**config.mk**
```make
export PLATFORM = asap7
export DESIGN_NAME = capture_trigger_ctrl_flat
export DESIGN_NICKNAME = d
export VERILOG_FILES = /design/src/rtl/dla_pkg.sv /design/src/rtl/capture_trigger_ctrl_if.sv /design/src/rtl/capture_trigger_ctrl_trig_match.sv /design/src/rtl/capture_trigger_ctrl.sv /design/src/flat_wrapper.sv
export SDC_FILE = /design/constraint.sdc
export NUM_CORES = 1
export LEC_CHECK = 0
export CAP_MARGIN = 0
export CORE_MARGIN = 0.5
export CORE_UTILIZATION = 64
export CORNER = TC
export DETAILED_ROUTE_END_ITERATION = 12
export DONT_BUFFER_PORTS = 1
export PLACE_DENSITY = 0.87
export SKIP_LAST_GASP = 1
export SLEW_MARGIN = 20
export SYNTH_ARGS = -nofsm -noshare
export SYNTH_HDL_FRONTEND = slang
export SYNTH_SLANG_ARGS = --single-unit
```
**constraint.sdc**
```tcl
# times in ps, capacitances in fF
create_clock -name in_clk -period 440 [get_ports in_clk]
set_input_delay 132 -clock in_clk [delete_from_list [all_inputs] [get_ports in_clk]]
set_output_delay 132 -clock in_clk [all_outputs]
set_load 0.5 [all_outputs]
```
**src/rtl/dla_pkg.sv**
```systemverilog
// Shared definitions for the capture/trigger acquisition front end.
//   DATA_W : probe sample width
//   ADDR_W : sample buffer address width
//   DEPTH  : number of samples in the circular buffer (2**ADDR_W)
//   state_e: acquisition FSM encoding (5 states, 3 bits)
//   pre_len: number of samples to fill before the trigger is qualified
package dla_pkg;

  localparam int DATA_W = 64;
  localparam int ADDR_W = 10;
  localparam int DEPTH  = 2 ** ADDR_W;

  typedef enum logic [2:0] {
    ST_IDLE  = 3'd0,
    ST_FILL  = 3'd1,
    ST_ARMED = 3'd2,
    ST_POST  = 3'd3,
    ST_DONE  = 3'd4
  } state_e;

  // Pre-trigger length chosen so that pre + trigger + post == DEPTH.
  function automatic logic [ADDR_W-1:0] pre_len(input logic [ADDR_W-1:0] post);
    return ADDR_W'(DEPTH - 1) - post;
  endfunction

endpackage

```
**src/rtl/capture_trigger_ctrl_if.sv**
```systemverilog
// Control/sample/buffer-write bundle of the capture trigger controller.
//   in_arm / in_abort     : single-cycle command pulses from the host
//   in_trig_mask/_value   : masked trigger pattern
//   in_post_count         : post-trigger sample count, latched at arm
//   in_data               : probe sample, valid every clock
//   out_we/out_addr/out_data : buffer write port
//   out_busy/out_triggered/out_done/out_trig_addr/out_start_addr : status
//
// Handshake semantics: there is no backpressure anywhere. in_data is
// consumed on every clock edge while an acquisition runs; out_we is a
// one-cycle write strobe and out_addr/out_data are meaningful only in a
// cycle where out_we is 1. Command pulses are sampled on each rising edge.
interface capture_trigger_ctrl_if;
  import dla_pkg::*;

  logic              in_arm;
  logic              in_abort;
  logic [DATA_W-1:0] in_trig_mask;
  logic [DATA_W-1:0] in_trig_value;
  logic [ADDR_W-1:0] in_post_count;
  logic [DATA_W-1:0] in_data;

  logic              out_we;
  logic [ADDR_W-1:0] out_addr;
  logic [DATA_W-1:0] out_data;
  logic              out_busy;
  logic              out_triggered;
  logic              out_done;
  logic [ADDR_W-1:0] out_trig_addr;
  logic [ADDR_W-1:0] out_start_addr;

  modport master (
    output in_arm, in_abort, in_trig_mask, in_trig_value, in_post_count, in_data,
    input  out_we, out_addr, out_data, out_busy, out_triggered, out_done,
           out_trig_addr, out_start_addr
  );

  modport slave (
    input  in_arm, in_abort, in_trig_mask, in_trig_value, in_post_count, in_data,
    output out_we, out_addr, out_data, out_busy, out_triggered, out_done,
           out_trig_addr, out_start_addr
  );

endinterface

```
**src/rtl/capture_trigger_ctrl_trig_match.sv**
```systemverilog
// Masked pattern compare, purely combinational.
//   data  : sample under test
//   value : trigger pattern
//   mask  : 1 = bit participates in the compare
//   hit   : all participating bits equal (an all-zero mask always hits)
module trig_match #(
  parameter int W = 64
) (
  input  logic [W-1:0] data,
  input  logic [W-1:0] value,
  input  logic [W-1:0] mask,
  output logic         hit
);

  assign hit = (((data ^ value) & mask) == '0);

endmodule

```
**src/rtl/capture_trigger_ctrl.sv**
```systemverilog
// Acquisition front end for the capture sample buffer.
// After an arm pulse it writes one sample per clock into a circular buffer,
// fills the pre-trigger part, waits for a masked-pattern trigger, writes the
// programmed number of post-trigger samples and then reports where the
// trigger sample and the oldest sample of the window sit.
//   in_clk, in_rst_n : clock, asynchronous active-low reset
//   bus              : control, sample input, buffer write port and status
//   dbg_state        : current FSM state, for observation only
module capture_trigger_ctrl
  import dla_pkg::*;
(
  input  logic                   in_clk,
  input  logic                   in_rst_n,
  capture_trigger_ctrl_if.slave  bus,
  output state_e                 dbg_state
);

  state_e            state_q, state_d;
  logic [ADDR_W-1:0] wr_ptr_q, wr_ptr_d;
  logic [ADDR_W-1:0] pre_cnt_q, pre_cnt_d;
  logic [ADDR_W-1:0] post_cnt_q, post_cnt_d;
  logic [ADDR_W-1:0] post_len_q, post_len_d;
  logic              we_q, we_d;
  logic [ADDR_W-1:0] addr_q, addr_d;
  logic [DATA_W-1:0] data_q, data_d;
  logic              busy_q, busy_d;
  logic              triggered_q, triggered_d;
  logic              done_q, done_d;
  logic [ADDR_W-1:0] trig_addr_q, trig_addr_d;
  logic [ADDR_W-1:0] start_addr_q, start_addr_d;
  logic              hit;
  logic [ADDR_W-1:0] pre_at_arm;

  trig_match #(.W(DATA_W)) u_trig_match (
    .data  (bus.in_data),
    .value (bus.in_trig_value),
    .mask  (bus.in_trig_mask),
    .hit   (hit)
  );

  assign pre_at_arm = pre_len(bus.in_post_count);

  always_comb begin
    state_d      = state_q;
    wr_ptr_d     = wr_ptr_q;
    pre_cnt_d    = pre_cnt_q;
    post_cnt_d   = post_cnt_q;
    post_len_d   = post_len_q;
    we_d         = 1'b0;
    addr_d       = addr_q;
    data_d       = data_q;
    triggered_d  = triggered_q;
    done_d       = done_q;
    trig_addr_d  = trig_addr_q;
    start_addr_d = start_addr_q;

    case (state_q)
      ST_IDLE, ST_DONE: begin
        if (state_q == ST_DONE) begin
          done_d       = 1'b1;
          // wr_ptr already points one past the last write: the oldest sample.
          start_addr_d = wr_ptr_q;
        end
        if (bus.in_abort) begin
          // Abort beats a simultaneous arm; from DONE it also drops done.
          if (bus.in_arm) begin
            state_d = ST_IDLE;
            done_d  = 1'b0;
          end
        end else if (bus.in_arm) begin
          post_len_d  = bus.in_post_count;
          pre_cnt_d   = pre_at_arm;
          wr_ptr_d    = '0;
          done_d      = 1'b0;
          triggered_d = 1'b0;
          state_d     = (pre_at_arm == '0) ? ST_ARMED : ST_FILL;
        end
      end

      ST_FILL, ST_ARMED, ST_POST: begin
        if (bus.in_abort) begin
          state_d = ST_IDLE;
        end else begin
          we_d     = 1'b1;
          addr_d   = wr_ptr_q;
          data_d   = bus.in_data;
          wr_ptr_d = wr_ptr_q + ADDR_W'(1);
          if (state_q == ST_FILL) begin
            // Trigger is not qualified until the pre-trigger part is full.
            pre_cnt_d = pre_cnt_q - ADDR_W'(1);
            if (pre_cnt_q == ADDR_W'(1)) state_d = ST_ARMED;
          end else if (state_q == ST_ARMED) begin
            if (hit) begin
              trig_addr_d = wr_ptr_q;
              triggered_d = 1'b1;
              post_cnt_d  = post_len_q;
              state_d     = (post_len_q == '0) ? ST_DONE : ST_POST;
            end
          end else begin
            post_cnt_d = post_cnt_q - ADDR_W'(1);
            if (post_cnt_q == ADDR_W'(1)) state_d = ST_DONE;
          end
        end
      end

      default: state_d = ST_IDLE;
    endcase

    busy_d = (state_d == ST_FILL) || (state_d == ST_ARMED) || (state_d == ST_POST);
  end

  always_ff @(posedge in_clk or negedge in_rst_n) begin
    if (!in_rst_n) begin
      state_q      <= ST_IDLE;
      wr_ptr_q     <= '0;
      pre_cnt_q    <= '0;
      post_cnt_q   <= '0;
      post_len_q   <= '0;
      we_q         <= 1'b0;
      addr_q       <= '0;
      data_q       <= '0;
      busy_q       <= 1'b0;
      triggered_q  <= 1'b0;
      done_q       <= 1'b0;
      trig_addr_q  <= '0;
      start_addr_q <= '0;
    end else begin
      state_q      <= state_d;
      wr_ptr_q     <= wr_ptr_d;
      pre_cnt_q    <= pre_cnt_d;
      post_cnt_q   <= post_cnt_d;
      post_len_q   <= post_len_d;
      we_q         <= we_d;
      addr_q       <= addr_d;
      data_q       <= data_d;
      busy_q       <= busy_d;
      triggered_q  <= triggered_d;
      done_q       <= done_d;
      trig_addr_q  <= trig_addr_d;
      start_addr_q <= start_addr_d;
    end
  end

  assign bus.out_we         = we_q;
  assign bus.out_addr       = addr_q;
  assign bus.out_data       = data_q;
  assign bus.out_busy       = busy_q;
  assign bus.out_triggered  = triggered_q;
  assign bus.out_done       = done_q;
  assign bus.out_trig_addr  = trig_addr_q;
  assign bus.out_start_addr = start_addr_q;
  assign dbg_state          = state_q;

endmodule

```
**src/flat_wrapper.sv**
```systemverilog
// flat-port wrapper written by rule: the top's interface ports become plain ports
module capture_trigger_ctrl_flat import dla_pkg::*;
  (in_clk, in_rst_n, dbg_state, bus_in_arm, bus_in_abort, bus_in_trig_mask, bus_in_trig_value, bus_in_post_count, bus_in_data, bus_out_we, bus_out_addr, bus_out_data, bus_out_busy, bus_out_triggered, bus_out_done, bus_out_trig_addr, bus_out_start_addr);
  capture_trigger_ctrl_if bus_i ();
  input  logic in_clk;
  input  logic in_rst_n;
  output state_e dbg_state;
  input wire logic [$bits(bus_i.in_arm)-1:0] bus_in_arm;
  input wire logic [$bits(bus_i.in_abort)-1:0] bus_in_abort;
  input wire logic [$bits(bus_i.in_trig_mask)-1:0] bus_in_trig_mask;
  input wire logic [$bits(bus_i.in_trig_value)-1:0] bus_in_trig_value;
  input wire logic [$bits(bus_i.in_post_count)-1:0] bus_in_post_count;
  input wire logic [$bits(bus_i.in_data)-1:0] bus_in_data;
  output wire logic [$bits(bus_i.out_we)-1:0] bus_out_we;
  output wire logic [$bits(bus_i.out_addr)-1:0] bus_out_addr;
  output wire logic [$bits(bus_i.out_data)-1:0] bus_out_data;
  output wire logic [$bits(bus_i.out_busy)-1:0] bus_out_busy;
  output wire logic [$bits(bus_i.out_triggered)-1:0] bus_out_triggered;
  output wire logic [$bits(bus_i.out_done)-1:0] bus_out_done;
  output wire logic [$bits(bus_i.out_trig_addr)-1:0] bus_out_trig_addr;
  output wire logic [$bits(bus_i.out_start_addr)-1:0] bus_out_start_addr;
  assign bus_i.in_arm = bus_in_arm;
  assign bus_i.in_abort = bus_in_abort;
  assign bus_i.in_trig_mask = bus_in_trig_mask;
  assign bus_i.in_trig_value = bus_in_trig_value;
  assign bus_i.in_post_count = bus_in_post_count;
  assign bus_i.in_data = bus_in_data;
  assign bus_out_we = bus_i.out_we;
  assign bus_out_addr = bus_i.out_addr;
  assign bus_out_data = bus_i.out_data;
  assign bus_out_busy = bus_i.out_busy;
  assign bus_out_triggered = bus_i.out_triggered;
  assign bus_out_done = bus_i.out_done;
  assign bus_out_trig_addr = bus_i.out_trig_addr;
  assign bus_out_start_addr = bus_i.out_start_addr;
  capture_trigger_ctrl u_core (.in_clk(in_clk), .in_rst_n(in_rst_n), .bus(bus_i), .dbg_state(dbg_state));
endmodule
```
==> run metrics, run 1 <==
launch point of the worst reg-to-reg path=u_core.dbg_state[1]$_DFF_PN0_; CP required=just over 500 ps; critical path's slowest cell=DFFASRHQNx1; Detail Placement HPWL=about 1900 µm; CTS resizes=0; Ys Warns=1; Setup-failing EPs final=0; Gate Count Post-Synth=804; failing checks=slew limit; Leak Pwr=approximately 86 nW; clock slew at reported path FFs=18 ps; antenna cells=0; maxcap violations=0; ANT nets after route=0; Tot Pwr=about 1.0 mW; setup slack, reg-to-reg=~78 ps; Synth async-reset ratio=1.00; Avg Inst Size Synth=~0.14 µm²; status=finished with violations; share of post-route cells with drive strength above 1=0.256; Least-Margin Pin Slew=395 ps; Fillers=slightly below 900; post-route clock period utilization=0.822; total track usage=0.147; Hold Violations, Final=0; Iter 0 DRT Violations=between 200 and 300; wire per inst=2.40 µm; Root Buffer=BUFx4; vias in the first global route=around 7500; die area=209 µm²; Slew Limit Fails=57; Peak VDD IR=about 3000 µV; r2r endpoint=u_core.bus.out_data[58]$_DFFE_PN0P_; Total Wirelength=about 2500 µm; Distinct cells, synth=34; Die Span X=between 10 and 15 µm; Die Y-Extent=14.5 µm; row cnt=49; RSZ-0062 raised after global routing=false; Clk network pwr share=0.357; Synth top area share=0.461; Final TNS setup=0 ps; pin count of the biggest net entering global routing=142; CP Buf/Inv Count=2; Final nets=approximately 1100; CP arrival=425 ps; Comb power frac=0.211; flops & latches, synth=between 100 and 150; kind of critical path=reg2reg; endpoint class of the critical path=flop; Worst Path Max Fanout=32; Initial Util=0.655; Util after Layout=0.725; drt drc=0; synth top area cells=DFFASRHQNx1 46%, XOR2x2 8.7%, AO21x1 7.2%; dominant cell type by area after synthesis=DFFASRHQNx1; sequential area share after synthesis=0.461; synthesized area=about 120 µm²; H-tree Lvls=4; cts-stage hold buffer count=0; crit-path leading delay family=simple AND/OR/NAND/NOR gates; CTS buffer count=17; hold_ws=~23 ps; Clock Sink Count=about 140; io pins=a little over 300; PwrDens=just under 8000 nW/µm²; global route total overflow=0; Vias/cell=7.57; CP Launch Type=flop; Sw Share=0.311; NetSw=~0.31 mW; first-pass GRT wire length=3890 µm; DR pass1 iterations=5; fraction of power consumed by sequential logic=0.433; Crit path largest cell delay=88 ps; CTS tree=done; worst skew pair latency=roughly 85 ps; internal power=slightly below 0.7 mW; Post-synth top cells=141 x DFFASRHQNx1, 134 x INVx1, 95 x AO21x1; port bufs=0; core area=approximately 180 µm²; DR vias=between 7000 and 8000; Max-slew headroom=-0.235; GPL Wtd Cong=between 0.5 and 0.6; Layout area overhead=10.7%; count leader, synth=DFFASRHQNx1; worst hold path class=in2async; crit path time final=between 300 and 400 ps; Setup Buffers After CTS=0; ys flop type=DFFASRHQNx1; critical-path cell list=NAND2x1 -> AND2x2 -> NAND2x1 -> INVx2 -> BUFx6f -> AND2x2 -> AO21x1; Final Skew=roughly 6.2 ps; Worst Reg-to-Reg Cells=7; maximum clock rate=~2800 MHz; clk buf depth=2
power by group through the flow:
stage | Combinational, mW | Sequential (mW) | Clock (mW)
after floorplan | 0.202 | 0.427 | 0
after global placement | 0.209 | 0.442 | 0
after detailed placement | 0.211 | 0.444 | 0
after CTS | 0.212 | 0.437 | 0.362
after global routing | 0.225 | 0.440 | 0.376
final | 0.213 | 0.437 | 0.360
layer usage:
metal  wire length (µm)  part of all wire  track usage
M7                    0                 0            0
M6                    0                 0            0
M5                  159             0.064       0.0530
M4                  485              0.19       0.0848
M3                 1120              0.45        0.268
M2                  744              0.30        0.330
cell families after synthesis:
group           after synthesis  synth area share
flops                       141             0.461
buf+inv                     176            0.0798
simple gates                191             0.155
compound gates              231             0.216
xor+xnor                     64            0.0886
other cells                   1          0.000377
worst register-to-register path, stage delays in order, from the launching register on:
cell and delay [ps]:
DFFASRHQNx1 88, NAND2x1 47, AND2x2 34, NAND2x1 23
INVx2 52, BUFx6f 45, AND2x2 37, AO21x1 16
state kept, by name (all words and copies together) (netlist names), 3 cells and up:
name / count
u_core.pre_cnt_q: 10
u_core.bus.out_addr: 10
u_core.dbg_state: 3
u_core.post_len_q: 10
u_core.bus.out_trig_addr: 10
u_core.wr_ptr_q: 10
u_core.bus.out_data: 64
u_core.bus.out_start_addr: 10
u_core.post_cnt_q: 10
through the flow:
| stage | cell area (µm²) | cells | setup WS [ps] |
|---|---|---|---|
| after floorplan | 122 | 944 | 41.5 |
| after global placement | 123 | 1011 | 7.08 |
| after detailed placement | 123 | 1011 | 6.23 |
| after CTS | 128 | 1043 | 81.1 |
| after global routing | 128 | 1043 | 65.1 |
| final | 128 | 1043 | 78.4 |
area by class of cell:
type / instances / area, µm² / share of cell area
multi-input combinational: 486 / 53.3 / 0.415
clock inverter: 13 / 1.92 / 0.0150
timing repair buffer: 11 / 1.14 / 0.00885
tie: 141 / 6.17 / 0.0480
clock buffer: 19 / 3.75 / 0.0292
sequential: 141 / 53.5 / 0.416
tap: 98 / 2.86 / 0.0222
inverter: 134 / 5.88 / 0.0457
cells in the final DEF, fill, tap and decap left out, types with 5 or more instances in the layout:
cell	netlist	layout
OAI21x1	9	9
AO21x1	95	95
BUFx3	0	8
OA21x2	38	38
AND2x2	70	70
BUFx10	0	17
AND3x1	12	12
AO221x1	11	11
OR2x2	8	8
XOR2x2	63	63
TIEHIx1	1	141
DFFASRHQNx1	141	141
AND2x4	6	6
AOI21x1	21	21
AO22x2	9	9
AND4x1	14	14
OR4x1	12	12
OR3x1	14	14
OAI22x1	8	8
AO22x1	33	33
NOR2x1	17	17
NAND2x1	32	32
INVx1	134	133
INVx3	0	5
worst max-delay path by stage:
stage,cells past startpoint,endpoint,from,slack [ps]
after floorplan,7,u_core.bus.out_busy$_DFF_PN0_,bus_in_trig_value[9],42
after global placement,7,u_core.bus.out_busy$_DFF_PN0_,bus_in_trig_value[4],7
after detailed placement,7,u_core.bus.out_busy$_DFF_PN0_,bus_in_trig_value[4],6
after CTS,1,dbg_state[2],u_core.dbg_state[2]$_DFF_PN0_,81
after global routing,7,u_core.bus.out_data[58]$_DFFE_PN0P_,u_core.dbg_state[1]$_DFF_PN0_,65
final,7,u_core.bus.out_data[58]$_DFFE_PN0P_,u_core.dbg_state[1]$_DFF_PN0_,78
(Power assumes the default switching activity.)
==> inputs of run 2 (changes only) <==
==> constraint.sdc (replaced) <==
# times in ps, capacitances in fF
create_clock -name in_clk -period 360 [get_ports in_clk]
set_input_delay 108 -clock in_clk [delete_from_list [all_inputs] [get_ports in_clk]]
set_output_delay 108 -clock in_clk [all_outputs]
set_load 0.5 [all_outputs]
==> run 2 against run 1 <==
The flow still finishes with violations (slew limit). Wire length up 0.32%. Register-to-register slack got worse by 64 ps. Sequential power rose by 21%. Clock skew decreased by 0.80 ps. Critical path type unchanged. Largest power group unchanged.
==> run metrics, run 2 (same netlist as run 1, synthesis figures left out) <==
status=finished with violations; failing checks=slew limit; Crit path largest cell delay=79 ps (-9 ps); hold_ws=8.13 ps (-14.4 ps); first-pass GRT wire length=3880 µm (-0.44%); Final Skew=5.40 ps (-0.801 ps); DR vias=7968 (+0.98%); ANT nets after route=0 (unchanged); antenna cells=0 (unchanged); worst hold path class=in2async; Iter 0 DRT Violations=299 (+18%); pre-CTS setup slack=-34.9 ps (-41.1 ps); leading cell types in the layout, fill and taps excluded=141 x DFFASRHQNx1, 141 x TIEHIx1, 133 x INVx1; max reg flops=64 (unchanged); Slew Limit Fails=27 (-53%); worst skew pair latency=84 ps (about the same); area of the multi-input gates=53.3 µm² (unchanged); Fillers=850 (-2.0%); port bufs=0 (unchanged); DR pass1 iterations=4 (-1); CTS buffer count=17 (unchanged); CP arrival=409 ps (-16 ps); vias in the first global route=7563 (+0.79%); drt drc=0 (unchanged); Die Y-Extent=14.5 µm (unchanged); Least-Margin Pin Slew=331 ps (-64.3 ps); clk buf depth=2 (unchanged); Leak Pwr=88.9 nW (+3.0%); critical-path cell list=NAND2x1 -> AND2x2 -> NAND2x1 -> INVx2 -> BUFx3 -> AND2x2 -> AO21x1; endpoint class of the critical path=flop; Peak VDD IR=4790 µV (+60%); clock slew at reported path FFs=15 ps (-2 ps); total track usage=0.146 (-0.00105); CTS tree=done; Initial Util=0.655 (unchanged); wire per inst=2.38 µm (-0.92%); Hold Violations, Final=0 (unchanged); Worst Path Max Fanout=32 (unchanged); Root Buffer=BUFx4; H-tree Lvls=4 (unchanged); CTS resizes=0 (unchanged); row cnt=49 (unchanged); PwrDens=9770 nW/µm² (+24%); Setup-failing EPs final=0 (unchanged); pin count of the biggest net entering global routing=130 (-8.5%); crit-path leading delay family=simple AND/OR/NAND/NOR gates; RSZ-0062 raised after global routing=false; GPL Wtd Cong=0.619 (+5.7%); Total Wirelength=2510 µm (+0.32%); CP Launch Type=flop; global route total overflow=0 (unchanged); die area=209 µm² (unchanged); share of post-route cells with drive strength above 1=0.266 (+0.0101); total area of sequential cells=53.5 µm² (unchanged); critical path's slowest cell=DFFASRHQNx1; Die Span X=14.5 µm (unchanged); placed cell count=1023 (+1.2%); Final TNS setup=0 ps (unchanged); Final nets=1151 (+1.1%); io pins=307 (unchanged); Max-slew headroom=-0.0339 (+0.201); Layout area overhead=11.7%; Vias/cell=7.55 (-0.27%); final non-filler cell total=1056 (+1.2%); Util after Layout=0.732 (+0.00658); post-route clock period utilization=0.961 (+0.139); kind of critical path=reg2reg; final setup margin=14.1 ps (-64.3 ps); Clock Sink Count=141 (unchanged); maximum clock rate=2890 MHz (+4.5%); core area=177 µm² (unchanged); CP Buf/Inv Count=2 (unchanged); crit path time final=346 ps (-15.7 ps); CP required=423 ps (-80 ps); maxcap violations=0 (unchanged); Detail Placement HPWL=1940 µm (+1.1%)
[run 2: where the power goes]
group / internal [mW] / switching [mW]
registers: 0.482 / 0.0452
logic: 0.137 / 0.138
clock network: 0.269 / 0.194
total: 0.889 / 0.378
[run 2: timing repair]
item	CTS	global route
setup buffers	0	0
hold buffers	1	0
endpoints found under the hold margin	13	0
endpoints found under the setup margin	0	0
[run 2: routing by layer]
layer | track usage | wire (µm) | vias up | share of wire
M7 | 0 | 0 | - | 0
M6 | 0 | 0 | 0 | 0
M5 | 0.0511 | 161 | 2 | 0.064
M4 | 0.0782 | 436 | 200 | 0.17
M3 | 0.280 | 1170 | 825 | 0.46
M2 | 0.318 | 747 | 4154 | 0.30
M1 | - | - | 2787 | -
[run 2: final timing paths]
kind	cells after the start	slack, ps	endpoint	from
min in group in_clk	1	16	u_core.dbg_state[2]$_DFF_PN0_	bus_in_arm
max reg2reg	7	14	u_core.bus.out_data[52]$_DFFE_PN0P_	u_core.dbg_state[0]$_DFF_PN0_
max in group asynchronous	0	251	u_core.post_cnt_q[2]$_DFFE_PN0P_	in_rst_n
min	0	8	u_core.bus.out_data[51]$_DFFE_PN0P_	in_rst_n
max	7	14	u_core.bus.out_data[52]$_DFFE_PN0P_	u_core.dbg_state[0]$_DFF_PN0_
min reg2reg	1	58	u_core.bus.out_addr[5]$_DFFE_PN0P_	u_core.bus.out_addr[5]$_DFFE_PN0P_
[run 2: metrics by stage]
stage                     power [mW]  cell area (µm²)
after floorplan                0.769              122
after global placement         0.802              124
after detailed placement       0.807              124
after CTS                       1.27              130
after global routing            1.30              130
final                           1.27              130
[run 2: layout make-up]
cell class	count	area share
Sequential cell	141	0.412
Tap cell	98	0.0220
Clock buffer	23	0.0348
Inverter	134	0.0453
Tie cell	141	0.0476
Timing Repair Buffer	24	0.0170
Clock inverter	9	0.00979
Multi-Input combinational cell	486	0.411
==> inputs of run 3 (changes only) <==
--- a/config.mk
+++ b/config.mk
@@ -7,11 +7,11 @@
 export LEC_CHECK = 0
 export CAP_MARGIN = 0
 export CORE_MARGIN = 0.5
-export CORE_UTILIZATION = 64
+export CORE_UTILIZATION = 41
 export CORNER = TC
 export DETAILED_ROUTE_END_ITERATION = 12
 export DONT_BUFFER_PORTS = 1
-export PLACE_DENSITY = 0.87
+export PLACE_DENSITY = 0.63
 export SKIP_LAST_GASP = 1
 export SLEW_MARGIN = 20
 export SYNTH_ARGS = -nofsm -noshare
==> run 3 against run 2 <==
The run now ends clean. Non-clock buffer count unchanged. Clock skew up 1.5 ps. First-iteration DRC count down 18%. Worst hold slack better by 5.6 ps. Via count down 0.19%. Die area up 52%. Global-route usage down 4.6 points. Largest cell class unchanged. Largest power group unchanged.
==> run metrics, run 3 (same netlist as run 1, synthesis figures left out) <==
worst skew pair latency=87 ps (+3 ps); status=complete, no violations; critical path's slowest cell=DFFASRHQNx1; max reg flops=64 (unchanged); fraction of power consumed by sequential logic=0.425 (+0.008); kind of critical path=reg2reg; Clock Sink Count=141 (unchanged); vias in the first global route=7135 (-5.7%); Sw Share=0.308 (+0.00993); RSZ-0062 raised after global routing=false; Comb power frac=0.221 (+0.004); CTS tree=done; antenna cells=0 (unchanged); DR pass1 iterations=4 (unchanged); wire per inst=2.49 µm (+4.7%); Clk network pwr share=0.353 (-0.013); Max-slew headroom=0.324 (+0.358); H-tree Lvls=4 (unchanged); final instance area=130 µm² (about the same); Iter 0 DRT Violations=245 (-18%); Hold Violations, Final=0 (unchanged); die area=318 µm² (+52%); critical-path cell list=NAND2x1 -> AND2x2 -> NAND2x1 -> INVx2 -> BUFx10 -> NAND2x1 -> OA21x2; maximum clock rate=2910 MHz (+0.53%); leading cell types in the layout, fill and taps excluded=141 x DFFASRHQNx1, 141 x TIEHIx1, 133 x INVx1; Slew Limit Fails=0 (-100%); share of post-route cells with drive strength above 1=0.266 (unchanged); gr busiest metal=M2; Die Y-Extent=17.8 µm (+23%); internal power=0.856 mW (-3.7%); port bufs=0 (unchanged); Fillers=1431 (+68%); row cnt=62 (+27%); Top cell by count, worst path=NAND2x1; Worst Path Max Fanout=67 (+110%); Die Span X=17.8 µm (+23%); CP arrival=409 ps (about the same); setup slack, reg-to-reg=16 ps (+2 ps); Layout area overhead=11.7% (about the same); GR Util M3=0.181 (-0.0994); pin count of the biggest net entering global routing=131 (+0.77%); CTS buffer count=17 (unchanged); crit path time final=344 ps (-1.81 ps); Total Wirelength=2690 µm (+7.3%); drt drc=0 (unchanged); total track usage=0.100 (-0.0458); hold_ws=13.7 ps (+5.57 ps); Detail Placement HPWL=2040 µm (+5.2%); post-route clock period utilization=0.956 (-0.00503); maxcap violations=0 (unchanged); PwrDens=9540 nW/µm² (-2.3%); clock slew at reported path FFs=18 ps (+2 ps); Setup-failing EPs final=0 (unchanged); Peak VDD IR=3140 µV (-34%); NetSw=0.381 mW (+0.92%); Tot Pwr=1.24 mW (-2.3%); DR vias=7953 (-0.19%); worst hold path class=in2async; GPL Wtd Cong=0.610 (-1.5%); Post-DP Area=125 µm² (+0.66%); Crit path largest cell delay=89 ps (+10 ps); Least-Margin Pin Slew=216 ps (-115 ps); CP Launch Type=flop; core area=280 µm² (+58%); Final Skew=6.86 ps (+1.46 ps); io pins=307 (unchanged); ANT nets after route=0 (unchanged); Root Buffer=BUFx4; Initial Util=0.414 (-0.241); first-pass GRT wire length=3950 µm (+2.0%); Vias/cell=7.35 (-2.6%); Final nets=1151 (unchanged); GR Util M2=0.229 (-0.0890); pre-CTS setup slack=-35.3 ps (-0.470 ps); endpoint class of the critical path=flop; clk buf depth=2 (unchanged); Global Route M4 Usage=0.0583 (-0.0199); Leak Pwr=88.3 nW (-0.63%); CP required=425 ps (about the same); final setup margin=15.9 ps (+1.81 ps); global route total overflow=0 (unchanged)
[run 3: cell count changes in the layout (fill, tap and decap cells not counted), sizes merged]
cell / change
BUF: -2
CKINVDC: -2
INV: +4
[run 3: final timing paths]
path                                                     from                                  to  cells after the start
max                             u_core.dbg_state[0]$_DFF_PN0_  u_core.bus.out_addr[8]$_DFFE_PN0P_                      7
min reg2reg                u_core.bus.out_addr[6]$_DFFE_PN0P_  u_core.bus.out_addr[6]$_DFFE_PN0P_                      1
min in group in_clk                                bus_in_arm       u_core.dbg_state[2]$_DFF_PN0_                      1
max reg2reg                     u_core.dbg_state[0]$_DFF_PN0_  u_core.bus.out_addr[8]$_DFFE_PN0P_                      7
min                                                  in_rst_n  u_core.bus.out_data[7]$_DFFE_PN0P_                      0
max in group asynchronous                            in_rst_n         u_core.bus.out_we$_DFF_PN0_                      0
[run 3: metrics by stage]
stage                     std cells  TNS, ps  utilization
after global placement         1049     -691        0.445
after CTS                      1082        0        0.462
after global routing           1082        0        0.462
after floorplan                 944     -209            -
final                          1082        0        0.462
after detailed placement       1049     -698        0.445
[run 3: power by group through the flow]
stage	logic, mW	clock network (mW)	registers, mW
floorplan	0.247	0	0.522
global placement	0.271	0	0.534
detailed placement	0.273	0	0.535
CTS	0.275	0.443	0.526
global route	0.289	0.457	0.530
finish	0.274	0.437	0.526
[run 3: repair_timing]
item / 4_1_cts / 5_1_grt
setup buffers: 0 / 0
gates resized for setup: 0 / 0
hold buffers: 1 / 0
hold endpoints to repair: 12 / 0
[run 3: cell type report]
type,count,area (µm²),share of cell area
Sequential cell,141,53.5,0.412
Clock buffer,21,3.89,0.0300
Tie cell,141,6.17,0.0476
Clock inverter,11,1.04,0.00799
Inverter,134,5.88,0.0453
Tap cell,124,3.62,0.0279
Timing Repair Buffer,24,2.26,0.0174
Multi-Input combinational cell,486,53.3,0.411
[run 3: worst max-delay path, delay by kind of cell (launching register included)]
kind	cells	cell delay, ps
compound gates	1	29
simple gates	4	114
flops	1	89
buf+inv	2	46
[run 3: per-layer routing]
layer  vias up  wire length (µm)
M3         678              1180
M1        2786                 -
M2        4241               988
M4         246               360
M7           -                 0
M5           2               159
M6           0                 4
